This design was run with modified .lib files in place of the original ASAP7 PDK's. Gate delays, capacitances and power were changed (see the excerpt below), so these are not the results of the original ASAP7. The PDK's .lef, .gds and wire RC files are unchanged.

<file path="config.mk">
export PLATFORM = asap7
export DESIGN_NAME = tx_shifter
export DESIGN_NICKNAME = d
export VERILOG_FILES = /design/src/rtl/tx_shifter.sv
export SDC_FILE = /design/constraint.sdc
export NUM_CORES = 1
export LEC_CHECK = 0
export ABC_AREA = 1
export BUFFER_PORTS_ARGS = -buffer_cell BUFx2_ASAP7_75t_R
export CAP_MARGIN = 15
export CORE_MARGIN = 2.5
export CORE_UTILIZATION = 40
export CORNER = TC
export CTS_CLUSTER_DIAMETER = 20
export CTS_CLUSTER_SIZE = 28
export DETAILED_ROUTE_END_ITERATION = 8
export PLACE_DENSITY = 0.62
export RECOVER_POWER = 25
export SKIP_LAST_GASP = 1
export SYNTH_ARGS = -nofsm -noshare
export SYNTH_HDL_FRONTEND = slang
export SYNTH_SLANG_ARGS = --single-unit
export TC_NLDM_LIB_FILES = /design/modified/asap7sc7p5t_AO_RVT_TT_nldm_211120.lib /design/modified/asap7sc7p5t_INVBUF_RVT_TT_nldm_220122.lib /design/modified/asap7sc7p5t_OA_RVT_TT_nldm_211120.lib /design/modified/asap7sc7p5t_SIMPLE_RVT_TT_nldm_211120.lib /design/modified/asap7sc7p5t_SEQ_RVT_TT_nldm_220123.lib
</file>
<file path="constraint.sdc">
# times in ps, capacitances in fF
create_clock -name clk -period 315 [get_ports clk]
set_clock_uncertainty 10 [all_clocks]
set_input_delay 31.5 -clock clk [delete_from_list [all_inputs] [get_ports clk]]
set_output_delay 31.5 -clock clk [all_outputs]
set_load 0.5 [all_outputs]
</file>
<file path="src/rtl/tx_shifter.sv">
// Serial transmitter: a holding register feeds a shift register that sends
// start, eight data bits LSB first and stop, each bit lasting OVS en ticks.
module tx_shifter #(
    parameter int OVS = 16
) (
    input  logic       clk,
    input  logic       rst,
    input  logic       en,
    input  logic       load,
    input  logic [7:0] data_in,
    output logic       tx,
    output logic       tbr,
    output logic       busy,
    output logic [1:0] state_dbg
);

    localparam int TW = $clog2(OVS);

    typedef enum logic [1:0] {
        IDLE  = 2'd0,
        START = 2'd1,
        DATA  = 2'd2,
        STOP  = 2'd3
    } state_t;

    state_t          state;
    logic [7:0]      hold_data;
    logic [7:0]      shift;
    logic            hold_full;
    logic            hold_armed;
    logic [TW-1:0]   tick_cnt;
    logic [2:0]      bit_cnt;
    logic            load_ok;
    logic            launch;
    logic            bit_end;

    // Handshake: load is a single-cycle strobe, honoured only while tbr=1;
    // a strobe seen while tbr=0 is dropped without any effect.
    assign load_ok   = load & ~hold_full;
    assign launch    = (state == IDLE) & hold_full & hold_armed;
    assign bit_end   = en & (tick_cnt == TW'(OVS - 1));
    assign tbr       = ~hold_full;
    assign state_dbg = state;

    always_ff @(posedge clk) begin
        if (rst) begin
            state      <= IDLE;
            tx         <= 1'b1;
            busy       <= 1'b0;
            hold_data  <= 8'h00;
            hold_full  <= 1'b0;
            hold_armed <= 1'b0;
            shift      <= 8'h00;
            tick_cnt   <= '0;
            bit_cnt    <= 3'd0;
        end else begin
            // A byte loaded while idle waits one extra cycle before launch, so
            // launch latency is a fixed two edges; one loaded mid-frame is armed at once.
            if (load_ok) begin
                hold_data  <= data_in;
                hold_full  <= 1'b1;
                hold_armed <= (state != IDLE);
            end else if (launch) begin
                hold_full  <= 1'b0;
                hold_armed <= 1'b0;
            end else begin
                hold_armed <= hold_full;
            end

            if (state != IDLE && en) begin
                tick_cnt <= bit_end ? '0 : tick_cnt + 1'b1;
            end

            case (state)
                IDLE: begin
                    tx       <= 1'b1;
                    busy     <= 1'b0;
                    tick_cnt <= '0;
                    bit_cnt  <= 3'd0;
                    if (launch) begin
                        shift <= hold_data;
                        state <= START;
                        tx    <= 1'b0;
                        busy  <= 1'b1;
                    end
                end
                START: begin
                    if (bit_end) begin
                        state <= DATA;
                        tx    <= shift[0];
                    end
                end
                DATA: begin
                    if (bit_end) begin
                        if (bit_cnt == 3'd7) begin
                            state <= STOP;
                            tx    <= 1'b1;
                        end else begin
                            shift   <= shift >> 1;
                            tx      <= shift[1];
                            bit_cnt <= bit_cnt + 3'd1;
                        end
                    end
                end
                STOP: begin
                    if (bit_end) begin
                        state <= IDLE;
                        busy  <= 1'b0;
                    end
                end
                default: state <= IDLE;
            endcase
        end
    end

endmodule

</file>
<file path="asap7_excerpts/config.mk">
# Excerpt of asap7/config.mk
# The design's config.mk overrides what is set with ?=.
export DONT_USE_CELLS          = *x1p*_ASAP7* *xp*_ASAP7*
export DONT_USE_CELLS          += SDF* ICG*
export IO_PLACER_H             ?= M4
export IO_PLACER_V             ?= M5
export PLACE_DENSITY ?= 0.60
export MIN_ROUTING_LAYER       ?= M2
export MIN_CLK_ROUTING_LAYER   ?= M4
export MAX_ROUTING_LAYER       ?= M7
</file>
<file path="asap7_excerpts/tech.lef">
# Excerpt of asap7/lef/asap7_tech_1x_201209.lef
LAYER M1
  TYPE ROUTING ;
  DIRECTION VERTICAL ;
  PITCH 0.036 ;
  WIDTH 0.018 ;
END M1
LAYER M2
  TYPE ROUTING ;
  DIRECTION HORIZONTAL ;
  WIDTH 0.018 ;
  PITCH 0.045 0.036 ;
END M2
LAYER M3
  TYPE ROUTING ;
  DIRECTION VERTICAL ;
  PITCH 0.036 ;
  WIDTH 0.018 ;
END M3
LAYER M4
  TYPE ROUTING ;
  DIRECTION HORIZONTAL ;
  PITCH 0.048 ;
  WIDTH 0.024 ;
END M4
LAYER M5
  TYPE ROUTING ;
  DIRECTION VERTICAL ;
  PITCH 0.048 ;
  WIDTH 0.024 ;
END M5
LAYER M6
  TYPE ROUTING ;
  DIRECTION HORIZONTAL ;
  PITCH 0.064 ;
  WIDTH 0.032 ;
END M6
LAYER M7
  TYPE ROUTING ;
  DIRECTION VERTICAL ;
  PITCH 0.064 ;
  WIDTH 0.032 ;
  TYPE ROUTING ;
  DIRECTION VERTICAL ;
END M7
# Excerpt of asap7/lef/asap7sc7p5t_28_R_1x_220121a.lef
SITE asap7sc7p5t
  CLASS CORE ;
  SIZE 0.054 BY 0.270 ;
END asap7sc7p5t
</file>
<file path="asap7_excerpts/setRC.tcl">
# Excerpt of asap7/setRC.tcl
# Resistance in kohm and capacitance in fF, per um of wire. Final timing uses extracted values instead.
set_layer_rc -layer M2 -resistance 4.62311E-02 -capacitance 1.84542E-01
set_layer_rc -layer M3 -resistance 3.63251E-02 -capacitance 1.53955E-01
set_layer_rc -layer M4 -resistance 2.03083E-02 -capacitance 1.89434E-01
set_layer_rc -layer M5 -resistance 1.93005E-02 -capacitance 1.71593E-01
set_layer_rc -layer M6 -resistance 1.18619E-02 -capacitance 1.76146E-01
set_layer_rc -layer M7 -resistance 1.25311E-02 -capacitance 1.47030E-01
set_wire_rc -signal -resistance 3.23151E-02 -capacitance 1.73323E-01
set_wire_rc -clock -resistance 5.13971E-02 -capacitance 1.44549E-01
</file>
<file path="asap7_excerpts/modified/cells.lib">
/* modified .lib: these are not the original PDK's values */
/* An excerpt, not the whole library; the values are the modified ones that the flow read. Cells:
   for some kinds of gate, the type with the most instances after synthesis of run 1. It also covers
   part of the worst setup path after synthesis of run 1. Delay tables are given for some arcs of
   that path, cut to the rows and columns near its slews and loads. Where several tables fit an
   arc's edges, the slowest sets its delay; tables that set no delay on this path are left out.
   Further tables are examples, with their first few index points only. All files have the units and
   conditions of the first. Everything else is left out. */
/* /design/modified/asap7sc7p5t_AO_RVT_TT_nldm_211120.lib (modified) */
library (asap7sc7p5t_AO_RVT_TT_nldm_211120) {
  delay_model : table_lookup;
  capacitive_load_unit (1,ff);
  leakage_power_unit : "1pW";
  time_unit : "1ps";
  voltage_unit : "1V";
  nom_voltage : 0.7;
  lu_table_template (delay_template_7x7_x1) {
    variable_1 : input_net_transition;
    variable_2 : total_output_net_capacitance;
  }
  power_lut_template (power_template_7x7_x1) {
    variable_1 : input_transition_time;
    variable_2 : total_output_net_capacitance;
  }
  cell (AO21x1_ASAP7_75t_R) {
    area : 0.08748;
    leakage_power () {
      value : 95.8531;
    }
    pin (Y) {
      direction : output;
      function : "(A1 * A2) + (B)";
      internal_power () {
        related_pin : "B";
        when : "(!A1 * !A2)";
        rise_power (power_template_7x7_x1) {
          index_1 ("5, 10");
          index_2 ("0.72, 1.44, 2.88");
          values ( \
            "0.166769, 0.173458, 0.178934", \
            "0.159905, 0.166216, 0.171894" \
          );
        }
      }
    }
    pin (A1) {
      direction : input;
      capacitance : 0.695031;
    }
    pin (A2) {
      direction : input;
      capacitance : 0.712525;
    }
    pin (B) {
      direction : input;
      capacitance : 0.713421;
    }
  }
  cell (AOI21x1_ASAP7_75t_R) {
    area : 0.11664;
    pin (Y) {
      direction : output;
      function : "(!A1 * !B) + (!A2 * !B)";
      timing () {
        related_pin : "A2";
        timing_sense : negative_unate;
        timing_type : combinational;
        cell_rise (delay_template_7x7_x1) {
          index_1 ("10, 20, 40");
          index_2 ("0.36, 0.72, 1.44");
          values ( \
            "6.83735, 7.78855, 9.70743", \
            "8.3543, 9.45792, 11.5037", \
            "10.5018, 11.8432, 14.3086" \
          );
        }
      }
      timing () {
        related_pin : "B";
        timing_sense : negative_unate;
        timing_type : combinational;
        when : "(A1 * !A2)";
        cell_fall (delay_template_7x7_x1) {
          index_1 ("20, 40, 80");
          index_2 ("2.88, 5.76");
          values ( \
            "11.6017, 16.4242", \
            "15.5165, 21.2895", \
            "20.8458, 28.6003" \
          );
        }
      }
    }
    pin (A1) {
      direction : input;
      capacitance : 1.39065;
    }
    pin (A2) {
      direction : input;
      capacitance : 1.20411;
    }
    pin (B) {
      direction : input;
      capacitance : 1.41796;
    }
  }
}
/* /design/modified/asap7sc7p5t_INVBUF_RVT_TT_nldm_220122.lib (modified) */
library (asap7sc7p5t_INVBUF_RVT_TT_nldm_211120) {
  lu_table_template (delay_template_7x7_x1) {
    variable_1 : input_net_transition;
    variable_2 : total_output_net_capacitance;
  }
  cell (BUFx2_ASAP7_75t_R) {
    area : 0.0729;
    leakage_power () {
      value : 110.505;
    }
    pin (Y) {
      direction : output;
      function : "A";
      timing () {
        related_pin : "A";
        timing_sense : positive_unate;
        timing_type : combinational;
        cell_rise (delay_template_7x7_x1) {
          index_1 ("5, 10");
          index_2 ("1.44, 2.88");
          values ( \
            "13.0257, 15.576", \
            "14.393, 16.8897" \
          );
        }
      }
    }
    pin (A) {
      direction : input;
      capacitance : 0.657163;
    }
  }
  cell (INVx1_ASAP7_75t_R) {
    area : 0.04374;
    leakage_power () {
      value : 58.8326;
    }
    pin (Y) {
      direction : output;
      function : "!A";
      timing () {
        related_pin : "A";
        timing_sense : negative_unate;
        timing_type : combinational;
        cell_rise (delay_template_7x7_x1) {
          index_1 ("5, 10");
          index_2 ("0.72, 1.44, 2.88");
          values ( \
            "8.35765, 11.9079, 18.8464", \
            "10.5262, 14.0552, 20.9486" \
          );
        }
      }
    }
    pin (A) {
      direction : input;
      capacitance : 0.502142;
    }
  }
}
/* /design/modified/asap7sc7p5t_OA_RVT_TT_nldm_211120.lib (modified) */
library (asap7sc7p5t_OA_RVT_TT_nldm_211120) {
  lu_table_template (delay_template_7x7_x1) {
    variable_1 : input_net_transition;
    variable_2 : total_output_net_capacitance;
  }
  cell (OA211x2_ASAP7_75t_R) {
    area : 0.11664;
    leakage_power () {
      value : 177.46;
    }
    pin (Y) {
      direction : output;
      function : "(A1 * B * C) + (A2 * B * C)";
      timing () {
        related_pin : "A1";
        timing_sense : positive_unate;
        timing_type : combinational;
        cell_rise (delay_template_7x7_x1) {
          index_1 ("5, 10, 20");
          index_2 ("1.44, 2.88");
          values ( \
            "20.3184, 23.5519", \
            "21.4066, 24.6443", \
            "23.7971, 27.023" \
          );
        }
      }
    }
    pin (A1) {
      direction : input;
      capacitance : 0.444164;
    }
    pin (A2) {
      direction : input;
      capacitance : 0.470386;
    }
    pin (B) {
      direction : input;
      capacitance : 0.358369;
    }
    pin (C) {
      direction : input;
      capacitance : 0.368053;
    }
  }
}
/* /design/modified/asap7sc7p5t_SIMPLE_RVT_TT_nldm_211120.lib (modified) */
library (asap7sc7p5t_SIMPLE_RVT_TT_nldm_211120) {
  lu_table_template (delay_template_7x7_x1) {
    variable_1 : input_net_transition;
    variable_2 : total_output_net_capacitance;
  }
  power_lut_template (power_template_7x7_x1) {
    variable_1 : input_transition_time;
    variable_2 : total_output_net_capacitance;
  }
  cell (AND2x2_ASAP7_75t_R) {
    area : 0.08748;
    leakage_power () {
      value : 136.305;
    }
    pin (Y) {
      direction : output;
      function : "(A * B)";
      timing () {
        related_pin : "A";
        timing_sense : positive_unate;
        timing_type : combinational;
        cell_rise (delay_template_7x7_x1) {
          index_1 ("5, 10, 20");
          index_2 ("1.44, 2.88");
          values ( \
            "22.9573, 27.1906", \
            "24.3883, 28.6088", \
            "27.1157, 31.329" \
          );
        }
      }
    }
    pin (A) {
      direction : input;
      capacitance : 0.45916;
    }
    pin (B) {
      direction : input;
      capacitance : 0.500006;
    }
  }
  cell (NAND2x1_ASAP7_75t_R) {
    area : 0.08748;
    leakage_power () {
      value : 89.4108;
    }
    pin (Y) {
      direction : output;
      function : "(!A) + (!B)";
      timing () {
        related_pin : "B";
        timing_sense : negative_unate;
        timing_type : combinational;
        cell_rise (delay_template_7x7_x1) {
          index_1 ("40, 80, 160");
          index_2 ("2.88, 5.76");
          values ( \
            "30.7828, 43.0707", \
            "41.9066, 57.559", \
            "57.7031, 79.433" \
          );
        }
        cell_fall (delay_template_7x7_x1) {
          index_1 ("20, 40, 80, 160");
          index_2 ("0.72, 1.44");
          values ( \
            "10.5223, 13.5021", \
            "13.2908, 17.4062", \
            "16.4605, 22.0295", \
            "19.8483, 27.4192" \
          );
        }
      }
      internal_power () {
        related_pin : "B";
        rise_power (power_template_7x7_x1) {
          index_1 ("5, 10, 20");
          index_2 ("0.72, 1.44");
          values ( \
            "0.337377, 0.350798", \
            "0.324105, 0.334619", \
            "0.310975, 0.318975" \
          );
        }
      }
    }
    pin (A) {
      direction : input;
      capacitance : 0.821852;
    }
    pin (B) {
      direction : input;
      capacitance : 0.821975;
    }
  }
  cell (NOR2x1_ASAP7_75t_R) {
    area : 0.08748;
    leakage_power () {
      value : 108.323;
    }
    pin (Y) {
      direction : output;
      function : "(!A * !B)";
    }
    pin (A) {
      direction : input;
      capacitance : 1.17159;
    }
    pin (B) {
      direction : input;
      capacitance : 1.1901;
    }
  }
  cell (NOR3x1_ASAP7_75t_R) {
    area : 0.16038;
    pin (Y) {
      direction : output;
      function : "(!A * !B * !C)";
      timing () {
        related_pin : "C";
        timing_sense : negative_unate;
        timing_type : combinational;
        cell_rise (delay_template_7x7_x1) {
          index_1 ("20, 40");
          index_2 ("2.88, 5.76, 11.52");
          values ( \
            "16.7039, 24.4546, 39.8832", \
            "19.414, 27.3374, 42.7502" \
          );
        }
      }
    }
    pin (A) {
      direction : input;
      capacitance : 1.53953;
    }
    pin (B) {
      direction : input;
      capacitance : 1.49551;
    }
    pin (C) {
      direction : input;
      capacitance : 1.44518;
    }
  }
  cell (OR3x1_ASAP7_75t_R) {
    area : 0.08748;
    leakage_power () {
      value : 82.9807;
    }
    pin (Y) {
      direction : output;
      function : "(A) + (B) + (C)";
      timing () {
        related_pin : "A";
        timing_sense : positive_unate;
        timing_type : combinational;
        cell_rise (delay_template_7x7_x1) {
          index_1 ("5, 10");
          index_2 ("0.72, 1.44, 2.88");
          values ( \
            "15.5665, 19.147, 25.9514", \
            "17.5271, 21.1008, 27.916" \
          );
        }
      }
    }
    pin (A) {
      direction : input;
      capacitance : 0.550103;
    }
    pin (B) {
      direction : input;
      capacitance : 0.514348;
    }
    pin (C) {
      direction : input;
      capacitance : 0.514614;
    }
  }
}
/* /design/modified/asap7sc7p5t_SEQ_RVT_TT_nldm_220123.lib (modified) */
library (asap7sc7p5t_SEQ_RVT_TT_nldm_220123) {
  lu_table_template (delay_template_7x7) {
    variable_1 : input_net_transition;
    variable_2 : total_output_net_capacitance;
  }
  power_lut_template (passive_power_template_7x1) {
    variable_1 : input_transition_time;
  }
  cell (DFFHQNx1_ASAP7_75t_R) {
    area : 0.2916;
    leakage_power () {
      value : 342.308;
    }
    pin (QN) {
      direction : output;
      function : "IQN";
      timing () {
        related_pin : "CLK";
        timing_sense : non_unate;
        timing_type : rising_edge;
        cell_fall (delay_template_7x7) {
          index_1 ("5, 10, 20");
          index_2 ("1.44, 2.88, 5.76");
          values ( \
            "53.1606, 61.8921, 74.9398", \
            "54.9848, 63.7173, 76.7653", \
            "58.4214, 67.152, 80.2033" \
          );
        }
      }
    }
    pin (CLK) {
      direction : input;
      capacitance : 0.493725;
      internal_power () {
        when : "(!D * !QN)";
        fall_power (passive_power_template_7x1) {
          index_1 ("5, 10");
          values ( \
            "0.929616, 0.924056" \
          );
        }
      }
    }
    pin (D) {
      direction : input;
      capacitance : 0.581175;
    }
    ff (IQN,IQNN) {
      clocked_on : "CLK";
      next_state : "!D";
    }
  }
}
</file>
Results with the modified .lib:
-- Yosys cells after proc, flatten, opt, wreduce, memory -nomap -nowiden
Cells that the tools add are included.
- mux-type cells: 25
- bitwise logic cells: 5
- reductions and logical operators: 12
- eq/ne operators: 11
- add/sub/neg operators: 2
- operator list (cell ; count):
    8-bit two-way mux ; 3
    8-bit case mux with 2 select lines ; 1
    2-bit != test (second input constant) ; 6
    2-bit two-way mux ; 5
    1-bit two-way mux ; 9
    2-bit case mux with 4 select lines ; 1
    3-bit two-way mux ; 2
    3-bit case mux with 2 select lines ; 1
    3-bit AND reduction ; 2
    2-bit nonzero test ; 3
    5-bit AND reduction ; 1
    4-bit by 1-bit adder with 4-bit output (second input constant) ; 1
    1-bit AND ; 4
    2-bit == test (second input constant) ; 2
    4-bit == test (second input constant) ; 1
    4-bit two-way mux ; 1
    4-bit AND reduction ; 1
    3-bit by 1-bit adder with 3-bit output (second input constant) ; 1
    3-bit == test (second input constant) ; 1
    1-bit case mux with 3 select lines ; 1
    3-bit nonzero test ; 1
    2-bit by 1-bit == test with 1-bit output (second input constant) ; 1
    2-bit zero test ; 1
    1-bit case mux with 2 select lines ; 1
    other kinds (4) ; 4
- word-level logic and storage cells: 64
- bits of input ports: 12
- output and inout port bits: 5
- bits in registers: 29

-- Logic depth before layout (Yosys ltp)
Gate-level depths: netlist of run 1.
- depth in word-level cells: 5
- mapped depth: 8
- gate-level depth less buffers: 6

-- Worst setup path after synthesis of run 1
Ideal clock, no wire load.
- path kind: register -> register
- from: register state[0] (netlist: state_dbg[0])
- to: register shift[0]
- data arrival time: 179.2 ps
- setup slack: 104.2 ps
- clock period less this slack: 210.8 ps
- required time: 283.4 ps
- buffers on the path: 0
- setup time: 21.6 ps
- cell stages (with the launch flop): 6
- path through: DFFHQNx1 NAND2x1 AOI21x1 NOR3x1 NAND2x1 AOI21x1
- cells in the longest elaborated chain, start to end: 5
- elaborated cells between the ends (all ways): 10
- classes of those cells: eq/ne: 4; mux: 1; bitwise: 2; reduce/logical: 3
- RTL lines (element ; RTL line ; source):
    from (decl) ; 26 ; state_t state;
    from (signal assigned) ; 47 ; state <= IDLE;
    from (signal assigned) ; 82 ; state <= START;
    from (signal assigned) ; 89 ; state <= DATA;
    2-bit zero test ; 40, 74 ;
    1-bit AND (2 in series) ; 40 ; assign launch = (state == IDLE) & hold_full & hold_armed;
    2-bit != test (no line) ; n/a ;
    4-bit AND reduction (no line) ; n/a ;
    to (signal assigned) ; 81 ; shift <= hold_data;
    to (signal assigned) ; 99 ; shift <= shift >> 1;
    to (decl) ; 28 ; logic [7:0] shift;
Parallel ways exist; a longest one is shown, timed or not.
A chain may end at the register's enable or synchronous reset.

-- Worst setup path in the final report of run 1
- from: register state[1] (netlist: state_dbg[1])
- to: register shift[0]
The elaborated chain is that of the path after synthesis.

-- The excerpt's cells in the synthesized netlist of run 1
- instances and area (cell ; count ; area of all instances (µm²)):
    DFFHQNx1 ; 29 ; 8.456
    AO21x1 ; 29 ; 2.537
    AOI21x1 ; 20 ; 2.333
    INVx1 ; 20 ; 0.875
    NAND2x1 ; 19 ; 1.662
    NOR2x1 ; 17 ; 1.487
    BUFx2 ; 12 ; 0.875
    OA211x2 ; 8 ; 0.933
    NOR3x1 ; 3 ; 0.481
    AND2x2 ; 1 ; 0.087
    OR3x1 ; 1 ; 0.087
    other types (10) ; 22 ; 2.799
    all cells ; 181 ; 22.614

-- Slew, load and delay along the worst setup path after synthesis of run 1
Ideal clock, no wire load.
- path kind: register -> register
- clock arrival at the launching flip-flop: 0.0 ps
- arc by arc (cell ; pins ; transitions ; input slew (ps) ; fanout ; load (fF) ; arc delay (ps)):
    DFFHQNx1 ; CLK->QN ; rise->fall ; 0.0 ; 6 ; 5.40 ; 71.5
    NAND2x1 ; B->Y ; fall->rise ; 53.4 ; 4 ; 3.29 ; 36.4
    AOI21x1 ; B->Y ; rise->fall ; 43.0 ; 4 ; 4.31 ; 18.9
    NOR3x1 ; C->Y ; fall->rise ; 23.2 ; 8 ; 6.57 ; 27.1
    NAND2x1 ; B->Y ; rise->fall ; 43.5 ; 1 ; 1.20 ; 16.4
    AOI21x1 ; A2->Y ; fall->rise ; 19.3 ; 1 ; 0.58 ; 8.9
- data arrival time: 179.2 ps
- required time: 283.4 ps
- setup slack: 104.2 ps

Results with the modified .lib:
==> summary.txt, run 1 <==
Crit Path Class - flop to flop
Crit path DAT - 263 ps
Post-CTS Setup Bufs - 0
First-pass GRT wire length - 656 microns
Clock buffer depth - 2
Die Ht - 12.5 microns
CP Capture Type - flop
Slew HR - 0.648
Drt pass-1 iters - 2
CTS tree - built
Core Footprint - 54.3 sq um
WHS Path Cells - 3
Least-Margin Pin Slew - 113 ps
Std-Cell Rows - 27
DR iter-0 viols - 18
Placer Congestion - 0.484
Final setup TNS - 0 ps
Per-cell routed wire length - 1.54 microns
Pins Over Slew Limit - 0
Crit share post-route - 0.786
Vias in the first global route - 1440
Final Critical Period - 247 ps
Mapped cell area - 22.6 sq um
Worst Hold Class - input pin to flop
I/O Buffers - 16
Post-Syn Nets - 193
Seq cells post-synth - 29
DRT Wirelength - 392 microns
Final Hold Vio Count - 0
Die area - 157 sq um
Fin nets - 211
Clock sinks - 29
Share of layout cells above drive strength 1 - 0.255
Max-capacitance violation count - 0
CTS HTree Levels - 2
Initial Util - 0.416
Diode count - 0
M4 Wirelength - 26 microns
Most frequent cells in the layout - BUFx2 (30), AO21x1 (29), DFFHQNx1 (29), INVx1 (22), AOI21x1 (20)
Later-pin clock latency in the skew report - 39 ps
Largest net degree at the start of global routing - 18
Total Routing Usage GR - 0.0329
DP HPWL - 304 microns
Startpoint types - flop
Via count of the routed design - 1469
M2 WL - 162 microns
Register area share after synthesis - 0.374
R2R cell count - 5
Status - finished clean
WP data required - 330 ps
Synth warnings - 1
Via-to-Cell Ratio - 5.78
Peak fanout along the critical path - 8
Most common cell after layout, fill and taps aside - BUFx2
Clk pin slew, worst setup/hold paths - 24 ps
Synth Instances - 181
GR Overflow Total - 0
Routed Antenna Nets - 0
Post-route DRC - 0
Area Growth Syn to Fin - 13.7%
Root Buffer - BUFx2
RSZ-0062 raised after global routing - false
Worst vdd ir - 2170 uV
Io pins - 17
Die W - 12.5 microns
Final setup violating endpoints - 0
Pwr Total - 377 uW
Yosys cell types - 21
Hold bufs inserted after CTS - 8
Total CTS buffers - 5
Cts repair resizes - 0
Syn Area/Cell - 0.125 sq um
Peak Freq - 4040 MHz
PD cells - 14700 nW/um^2
M3 WL - 182 microns
Leakage Power - 0.0231 uW
-- synthesized netlist by cell type, drive strengths merged --
library cell  instances  area share
INV                  23       0.050
AO31                  1       0.010
NAND2                20       0.080
BUF                  15       0.055
OAI21                 6       0.031
AOI211                3       0.023
DFFHQN               29        0.37
NOR2                 18       0.072
AND2                  1      0.0039
OA21                  4       0.018
OR3                   1      0.0039
AO21                 29        0.11
AOI21                20        0.10
NOR3                  3       0.021
OA211                 8       0.041
-- power by group --
part           leakage, uW  internal (uW)  switching (uW)
Clock             0.000886           66.0            41.1
Combinational       0.0126           37.2            36.2
Sequential         0.00959            191            5.07
-- routing by layer --
| layer | GRT usage | part of all wire | up-vias |
|---|---|---|---|
| M5 | 0.0172 | 0.054 | 0 |
| M7 | 0 | 0 | - |
| M1 | - | - | 627 |
| M6 | 0 | 0 | 0 |
| M2 | 0.0707 | 0.41 | 793 |
| M4 | 0.0156 | 0.066 | 14 |
| M3 | 0.0583 | 0.46 | 35 |
-- worst max-delay path: stages (launching register included) --
cell	delay (ps)
DFFHQNx1	94
NAND2x1	50
AOI21x1	21
NOR3x1	30
NAND2x1	18
AOI21x1	9
-- area by class of cell --
cell class / count / area [sq um]
fillers: 295 / 28.6
multi-input cells: 114 / 11.8
flip-flops and latches: 29 / 8.46
repair buffers: 26 / 1.91
well taps: 54 / 1.57
inverters: 23 / 1.12
clock buffers: 7 / 0.831
clock inverters: 1 / 0.0437
-- worst paths after layout --
check                     from          to  slack (ps)
hold / removal            load  hold_armed           3
setup / recovery  state_dbg[1]    shift[0]          68
setup reg to reg  state_dbg[1]    shift[0]          68
hold reg to reg             tx          tx          53
-- cells by family after synthesis --
kind of cell | after synthesis | synth area share
AOI/OAI and AO/OA | 71 | 0.339
and+or+nand+nor | 43 | 0.181
buffers and inverters | 38 | 0.106
DFF | 29 | 0.374
-- sequential cells by signal, summed over array words and instances, names as in the netlist --
name	count
busy	1
state_dbg	2
tick_cnt	4
hold_data	8
bit_cnt	3
shift	8
hold_armed	1
hold_full	1
tx	1
-- stage by stage --
step	hold WS (ps)	cells	worst slack, ps	util	instance area [sq um]
finish	3.44	254	67.5	0.473	25.7
global route	1.57	254	57.0	0.473	25.7
CTS	1.91	254	65.4	0.474	25.7
detailed placement	46.2	238	63.6	0.447	24.3
global placement	46.0	238	68.8	0.447	24.3
floorplan	28.7	181	104	-	22.6
Note: power is estimated with default switching activity, not from simulation.
==> inputs of run 2 (changes only) <==
--- a/config.mk
+++ b/config.mk
@@ -5,7 +5,7 @@
 export SDC_FILE = /design/constraint.sdc
 export NUM_CORES = 1
 export LEC_CHECK = 0
-export ABC_AREA = 1
+export ABC_AREA = 0
 export BUFFER_PORTS_ARGS = -buffer_cell BUFx2_ASAP7_75t_R
 export CAP_MARGIN = 15
 export CORE_MARGIN = 2.5
@@ -14,7 +14,7 @@
 export CTS_CLUSTER_DIAMETER = 20
 export CTS_CLUSTER_SIZE = 28
 export DETAILED_ROUTE_END_ITERATION = 8
-export PLACE_DENSITY = 0.62
+export PLACE_DENSITY = 0.64
 export RECOVER_POWER = 25
 export SKIP_LAST_GASP = 1
 export SYNTH_ARGS = -nofsm -noshare
==> constraint.sdc (replaced) <==
# times in ps, capacitances in fF
create_clock -name clk -period 220 [get_ports clk]
set_clock_uncertainty 10 [all_clocks]
set_input_delay 22 -clock clk [delete_from_list [all_inputs] [get_ports clk]]
set_output_delay 22 -clock clk [all_outputs]
set_load 0.5 [all_outputs]
Results with the modified .lib:
==> run 2 against run 1 <==
  * The flow now finishes with violations (negative setup slack)
  * Die area shrank 1.5%
  * Synthesized cell count shrank 8.3%
  * Wire length grew 16%
  * Sequential cell count is the same
  * Setup slack lost 73 ps
  * Area after synthesis shrank 2.6%
==> summary.txt, run 2 <==
Worst Hold Class - input pin to flop
Yosys top cell by area - DFFHQNx1
DRT Wirelength - 454 microns (+16%)
DP Cell Count - 240 (+0.84%)
Seq cells post-synth - 29 (unchanged)
Via count of the routed design - 1680 (+14%)
Most frequent cells in the layout - BUFx2 (41), DFFHQNx1 (27), BUFx3 (25), NAND2x1 (14)
Synth cell count leaders - DFFHQNx1 (29), BUFx2 (16), NAND2x1 (14)
Max-capacitance violation count - 0 (unchanged)
Share of layout cells above drive strength 1 - 0.496 (+0.241)
PD cells - 15100 nW/um^2 (+2.7%)
Core Footprint - 51.6 sq um (-5.1%)
Largest cells by area after synthesis - DFFHQNx1 (38%), AOI211x1 (10%), NAND2x1 (5.6%)
Diode count - 0 (unchanged)
Synth async-reset ratio - 0 (unchanged)
Worst vdd ir - 3570 uV (+64%)
Drt pass-1 iters - 2 (unchanged)
Slew HR - 0.847 (+0.199)
Placer Congestion - 0.492 (+1.7%)
Final Hold Vio Count - 0 (unchanged)
Hold Slack - 3.24 ps (-0.197 ps)
Root Buffer - BUFx2
Placed cell areas - 25.9 sq um (+6.7%)
Yosys cell types - 28 (+33%)
Area Growth Syn to Fin - 32.9%
Pins Over Slew Limit - 0 (unchanged)
Worst path max stage delay - 69 ps (-25 ps)
Peak fanout along the critical path - 4 (-4)
Mapped cell area - 22.0 sq um (-2.6%)
Most common cell after layout, fill and taps aside - BUFx2
Syn Area/Cell - 0.133 sq um (+6.2%)
DP HPWL - 317 microns (+4.3%)
Crit path DAT - 247 ps (-16 ps)
Worst path slowest cell - DFFHQNx1
Worst path cell trace - BUFx3 > NOR2x2 > AND5x2 > AND5x1 > AO21x1
Initial Util - 0.427 (+0.0110)
Post-route DRC - 0 (unchanged)
Leakage Power - 0.0301 uW (+30%)
Fin nets - 237 (+12%)
CTS HTree Levels - 2 (unchanged)
Total Routing Usage GR - 0.0352 (+0.00225)
Die area - 154 sq um (-1.5%)
Post-Syn Nets - 178 (-7.8%)
RSZ-0062 raised after global routing - true
I/O Buffers - 16 (unchanged)
Vias in the first global route - 1581 (+9.8%)
Failing checks - negative setup slack
Std-Cell Rows - 26 (-3.7%)
Yosys top cell area share - 0.384 (+0.00990)
Die W - 12.4 microns (-0.77%)
Prevailing post-synth register cell - DFFHQNx1
Final Critical Period - 226 ps (-21.5 ps)
Per-cell routed wire length - 1.63 microns (+5.8%)
Clk pin slew, worst setup/hold paths - 25 ps (about the same)
Clock sinks - 29 (unchanged)
Die Ht - 12.4 microns (-0.77%)
CTS tree - built
Final setup violating endpoints - 11 (+11)
Synth warnings - 1 (unchanged)
Clock buffer depth - 2 (unchanged)
Finished Cell Area - 29.3 sq um (+14%)
Routed Antenna Nets - 0 (unchanged)
Io pins - 17 (unchanged)
DR iter-0 viols - 47 (+29)
Crit Path Class - flop to flop
Least-Margin Pin Slew - 48.8 ps (-63.8 ps)
Count leader, synth - DFFHQNx1
Largest net degree at the start of global routing - 22 (+4)
CP Capture Type - flop
WP data required - 241 ps (-89 ps)
GR Overflow Total - 0 (unchanged)
Post-route insts no fill - 278 (+9.4%)
Total CTS buffers - 5 (unchanged)
Startpoint types - flop
Register area share after synthesis - 0.384 (+0.00990)
Synth Instances - 166 (-8.3%)
Final WS setup - -5.96 ps (-73.5 ps)
Crit share post-route - 1.03 (+0.241)
Top Registers - hold_data (8), shift (8), tick_cnt (4)
Peak Freq - 4430 MHz (+9.5%)
Later-pin clock latency in the skew report - 41 ps (about the same)
First-pass GRT wire length - 710 microns (+8.2%)
Via-to-Cell Ratio - 6.04 (+4.5%)
Status - finished, violations left
[run 2: cell count changes after synthesis, sizes merged, moves of 3 or more]
cell,previous run,this run
INV,23,14
AND3,0,13
NOR3,3,0
AO21,29,13
NAND2,20,14
AOI211,3,13
AOI21,20,7
AND2,1,4
OR2,0,8
NOR2,18,4
[run 2: logic make-up (layout without fill, tap and decap cells)]
family | Yosys count | count (layout) | synth area share
AO/OA/AOI/OAI | 53 | 53 | 0.306
XOR/XNOR | 1 | 1 | 0.00728
adder cells (fa/ha/maj) | 1 | 1 | 0.00596
buffers and inverters | 31 | 91 | 0.0867
flip-flops | 29 | 29 | 0.384
AND/OR/NAND/NOR | 51 | 51 | 0.210
[run 2: final cells by class]
cell class,count,area [sq um]
Inverter,14,0.671
Fill cell,277,22.3
Timing Repair Buffer,69,5.96
Clock buffer,5,0.365
Tap cell,52,1.52
Multi-Input combinational cell,106,12.0
Clock inverter,3,0.306
Sequential cell,29,8.49
[run 2: what timing repair did]
item | CTS | global route
gates resized for setup | 3 | 7
setup endpoints to repair | 15 | 17
cloned | 0 | 1
hold endpoints to repair | 11 | 6
hold buffers | 14 | 6
setup buffers | 6 | 3
pin swaps | 4 | 5
[run 2: worst max-delay path: cells and delay by family (launching register included)]
kind / cells / cell delay, ps
and+or+nand+nor: 3 / 102
buffers and inverters: 1 / 23
AOI/OAI and AO/OA: 1 / 12
DFF: 1 / 69
[run 2: worst paths after layout]
kind              slack (ps)  cells past startpoint        start           to
setup reg to reg          -6                      5  tick_cnt[0]   bit_cnt[2]
hold / removal             3                      4           en  tick_cnt[1]
hold reg to reg           54                      1     shift[0]     shift[0]
setup / recovery          -6                      5  tick_cnt[0]   bit_cnt[2]
[run 2: layer usage]
metal / vias to the layer above / wire length, microns / GRT usage
M1: 700 / - / -
M2: 901 / 169 / 0.0699
M3: 63 / 231 / 0.0712
M4: 16 / 35 / 0.0181
M5: 0 / 18 / 0.0115
M6: 0 / 0 / 0
M7: - / 0 / 0
[run 2: metrics by stage]
step	total power, uW	setup TNS (ps)	setup WS [ps]	utilization
4_1_cts	439	-37.0	-9.97	0.548
6_report	441	-36.4	-5.96	0.568
2_1_floorplan	318	-32.9	-15.3	-
5_1_grt	450	-71.3	-9.32	0.568
3_3_place_gp	327	-79.2	-11.7	0.503
3_5_place_dp	328	-122	-17.3	0.503
[run 2: power by group]
group | internal [uW] | leakage, uW | switching [uW]
Combinational | 36.9 | 0.0197 | 20.7
Sequential | 264 | 0.00972 | 4.77
Clock | 48.0 | 0.000718 | 66.8
Total | 349 | 0.0301 | 92.3
==> inputs of run 3 (changes only) <==
--- a/config.mk
+++ b/config.mk
@@ -14,7 +14,6 @@
 export CTS_CLUSTER_DIAMETER = 20
 export CTS_CLUSTER_SIZE = 28
 export DETAILED_ROUTE_END_ITERATION = 8
-export PLACE_DENSITY = 0.64
 export RECOVER_POWER = 25
 export SKIP_LAST_GASP = 1
 export SYNTH_ARGS = -nofsm -noshare
Results with the modified .lib:
==> run 3 against run 2 <==
  * The flow still finishes with violations (negative setup slack)
  * Global-route usage about the same
  * Cell area decreased by 3.1%
  * Non-clock buffer count is 10 lower
  * Sequential power is essentially flat
  * Combinational power fell by 11%
  * Clock power is 16% lower
  * Wire length is 5.1% lower
  * Maximum frequency decreased by 1.2%
  * Sequential share of layout area increased by 0.94 points
  * Register-to-register slack lost 3 ps
  * Largest power group unchanged
==> summary.txt, run 3 (synthesized netlist as in run 2, its figures left out) <==
Status - finished, violations left
Failing checks - negative setup slack
Diode count - 0 (unchanged)
Max-capacitance violation count - 0 (unchanged)
Share of layout cells above drive strength 1 - 0.472 (-0.0234)
Die W - 12.4 microns (unchanged)
Pwr Total - 417 uW (-5.3%)
Least-Margin Pin Slew - 57.8 ps (+8.97 ps)
Finished Cell Area - 28.4 sq um (-3.1%)
Startpoint types - flop
Drt pass-1 iters - 3 (+1)
Clock sinks - 29 (unchanged)
Peak Freq - 4370 MHz (-1.2%)
I/O Buffers - 16 (unchanged)
Via count of the routed design - 1586 (-5.6%)
Final WS setup - -8.66 ps (-2.70 ps)
RSZ-0062 raised after global routing - true
DR iter-0 viols - 62 (+32%)
Placed cell areas - 26.2 sq um (+1.1%)
Crit share post-route - 1.04 (+0.0123)
Post-route DRC - 0 (unchanged)
Largest net degree at the start of global routing - 18 (-18%)
WP data required - 236 ps (-5 ps)
DP HPWL - 320 microns (+0.82%)
Per-cell routed wire length - 1.61 microns (-1.5%)
Total CTS buffers - 5 (unchanged)
Core Footprint - 51.6 sq um (unchanged)
First-pass GRT wire length - 705 microns (-0.70%)
Core Util, Final - 0.550 (-0.0178)
Worst vdd ir - 2650 uV (-26%)
Pins Over Slew Limit - 0 (unchanged)
Place WS - -8.16 ps (+9.18 ps)
CTS tree - built
CTS HTree Levels - 2 (unchanged)
Initial Util - 0.427 (unchanged)
Peak fanout along the critical path - 3 (-1)
Placer Congestion - 0.509 (+3.4%)
Clk pin slew, worst setup/hold paths - 22 ps (-3 ps)
Most common cell after layout, fill and taps aside - BUFx2
GR Overflow Total - 0 (unchanged)
Top Registers - hold_data (8), shift (8), tick_cnt (4)
Leakage Power - 0.0292 uW (-3.0%)
Final Critical Period - 229 ps (+2.70 ps)
Total Routing Usage GR - 0.0352 (about the same)
Area Growth Syn to Fin - 28.7%
Later-pin clock latency in the skew report - 39 ps (-2 ps)
Slew HR - 0.819 (-0.0280)
Fin nets - 227 (-4.2%)
Worst Hold Class - input pin to flop
Crit path DAT - 245 ps (-2 ps)
Die area - 154 sq um (unchanged)
Crit Path Class - flop to flop
Die Ht - 12.4 microns (unchanged)
Clock buffer depth - 2 (unchanged)
Via-to-Cell Ratio - 5.92 (-2.1%)
Std-Cell Rows - 26 (unchanged)
Root Buffer - BUFx2
Vias in the first global route - 1565 (-1.0%)
DRT Wirelength - 431 microns (-5.1%)
Final setup violating endpoints - 5 (-6)
Io pins - 17 (unchanged)
PD cells - 14700 nW/um^2 (-2.3%)
Routed Antenna Nets - 0 (unchanged)
Most frequent cells in the layout - BUFx2 (31), BUFx3 (29), DFFHQNx1 (27), NAND2x1 (14)
Final Hold Vio Count - 0 (unchanged)
CP Capture Type - flop
run 3: cell types whose count changed in the layout (fill, tap and decap cells not counted), sizes merged:
| cell | delta |
|---|---|
| BUF | -10 |
run 3: routing by layer:
layer,vias to the layer above,routed length [microns],part of all wire,global-route usage
M1,680,-,-,-
M6,0,0,0,0
M4,15,34,0.079,0.0210
M3,52,205,0.48,0.0690
M7,-,0,0,0
M2,839,172,0.40,0.0695
M5,0,18,0.042,0.0120
run 3: timing repair:
item,4_1_cts,5_1_grt
hold buffers,10,0
setup buffers,4,2
gates resized for setup,5,5
pin swaps,5,5
endpoints found under the setup margin,17,14
hold endpoints to repair,10,0
run 3: area by class of cell:
cell class | count | area, sq um
fillers | 261 | 23.2
multi-input cells | 106 | 12.0
flip-flops and latches | 29 | 8.49
repair buffers | 59 | 5.13
well taps | 52 | 1.52
inverters | 14 | 0.700
clock buffers | 5 | 0.365
clock inverters | 3 | 0.190
run 3: stage by stage:
stage / hold WS (ps) / TNS (ps) / std cells
2_1_floorplan: 19.0 / -32.9 / 166
4_1_cts: 2.09 / -22.1 / 266
3_5_place_dp: 34.6 / -60.3 / 244
3_3_place_gp: 34.2 / -19.3 / 244
6_report: 2.69 / -20.0 / 268
5_1_grt: 1.48 / -62.0 / 268
run 3: final timing paths:
kind,slack [ps],from,to,cells after the start
min,3,load,hold_armed,4
max,-9,tick_cnt[3],state_dbg[0],4
max reg2reg,-9,tick_cnt[3],state_dbg[0],4
min reg2reg,50,shift[0],shift[0],1
run 3: power by group:
part           switching [uW]  internal (uW)  leakage [uW]
Sequential               5.13            264       0.00972
Clock                    57.0           39.4      0.000482
Combinational            18.9           32.6        0.0190
run 3: critical path: stages (launching register included):
cell,delay [ps]
DFFHQNx1,58
OR5x1,70
BUFx3,21
OR4x1,46
AOI21x1,9
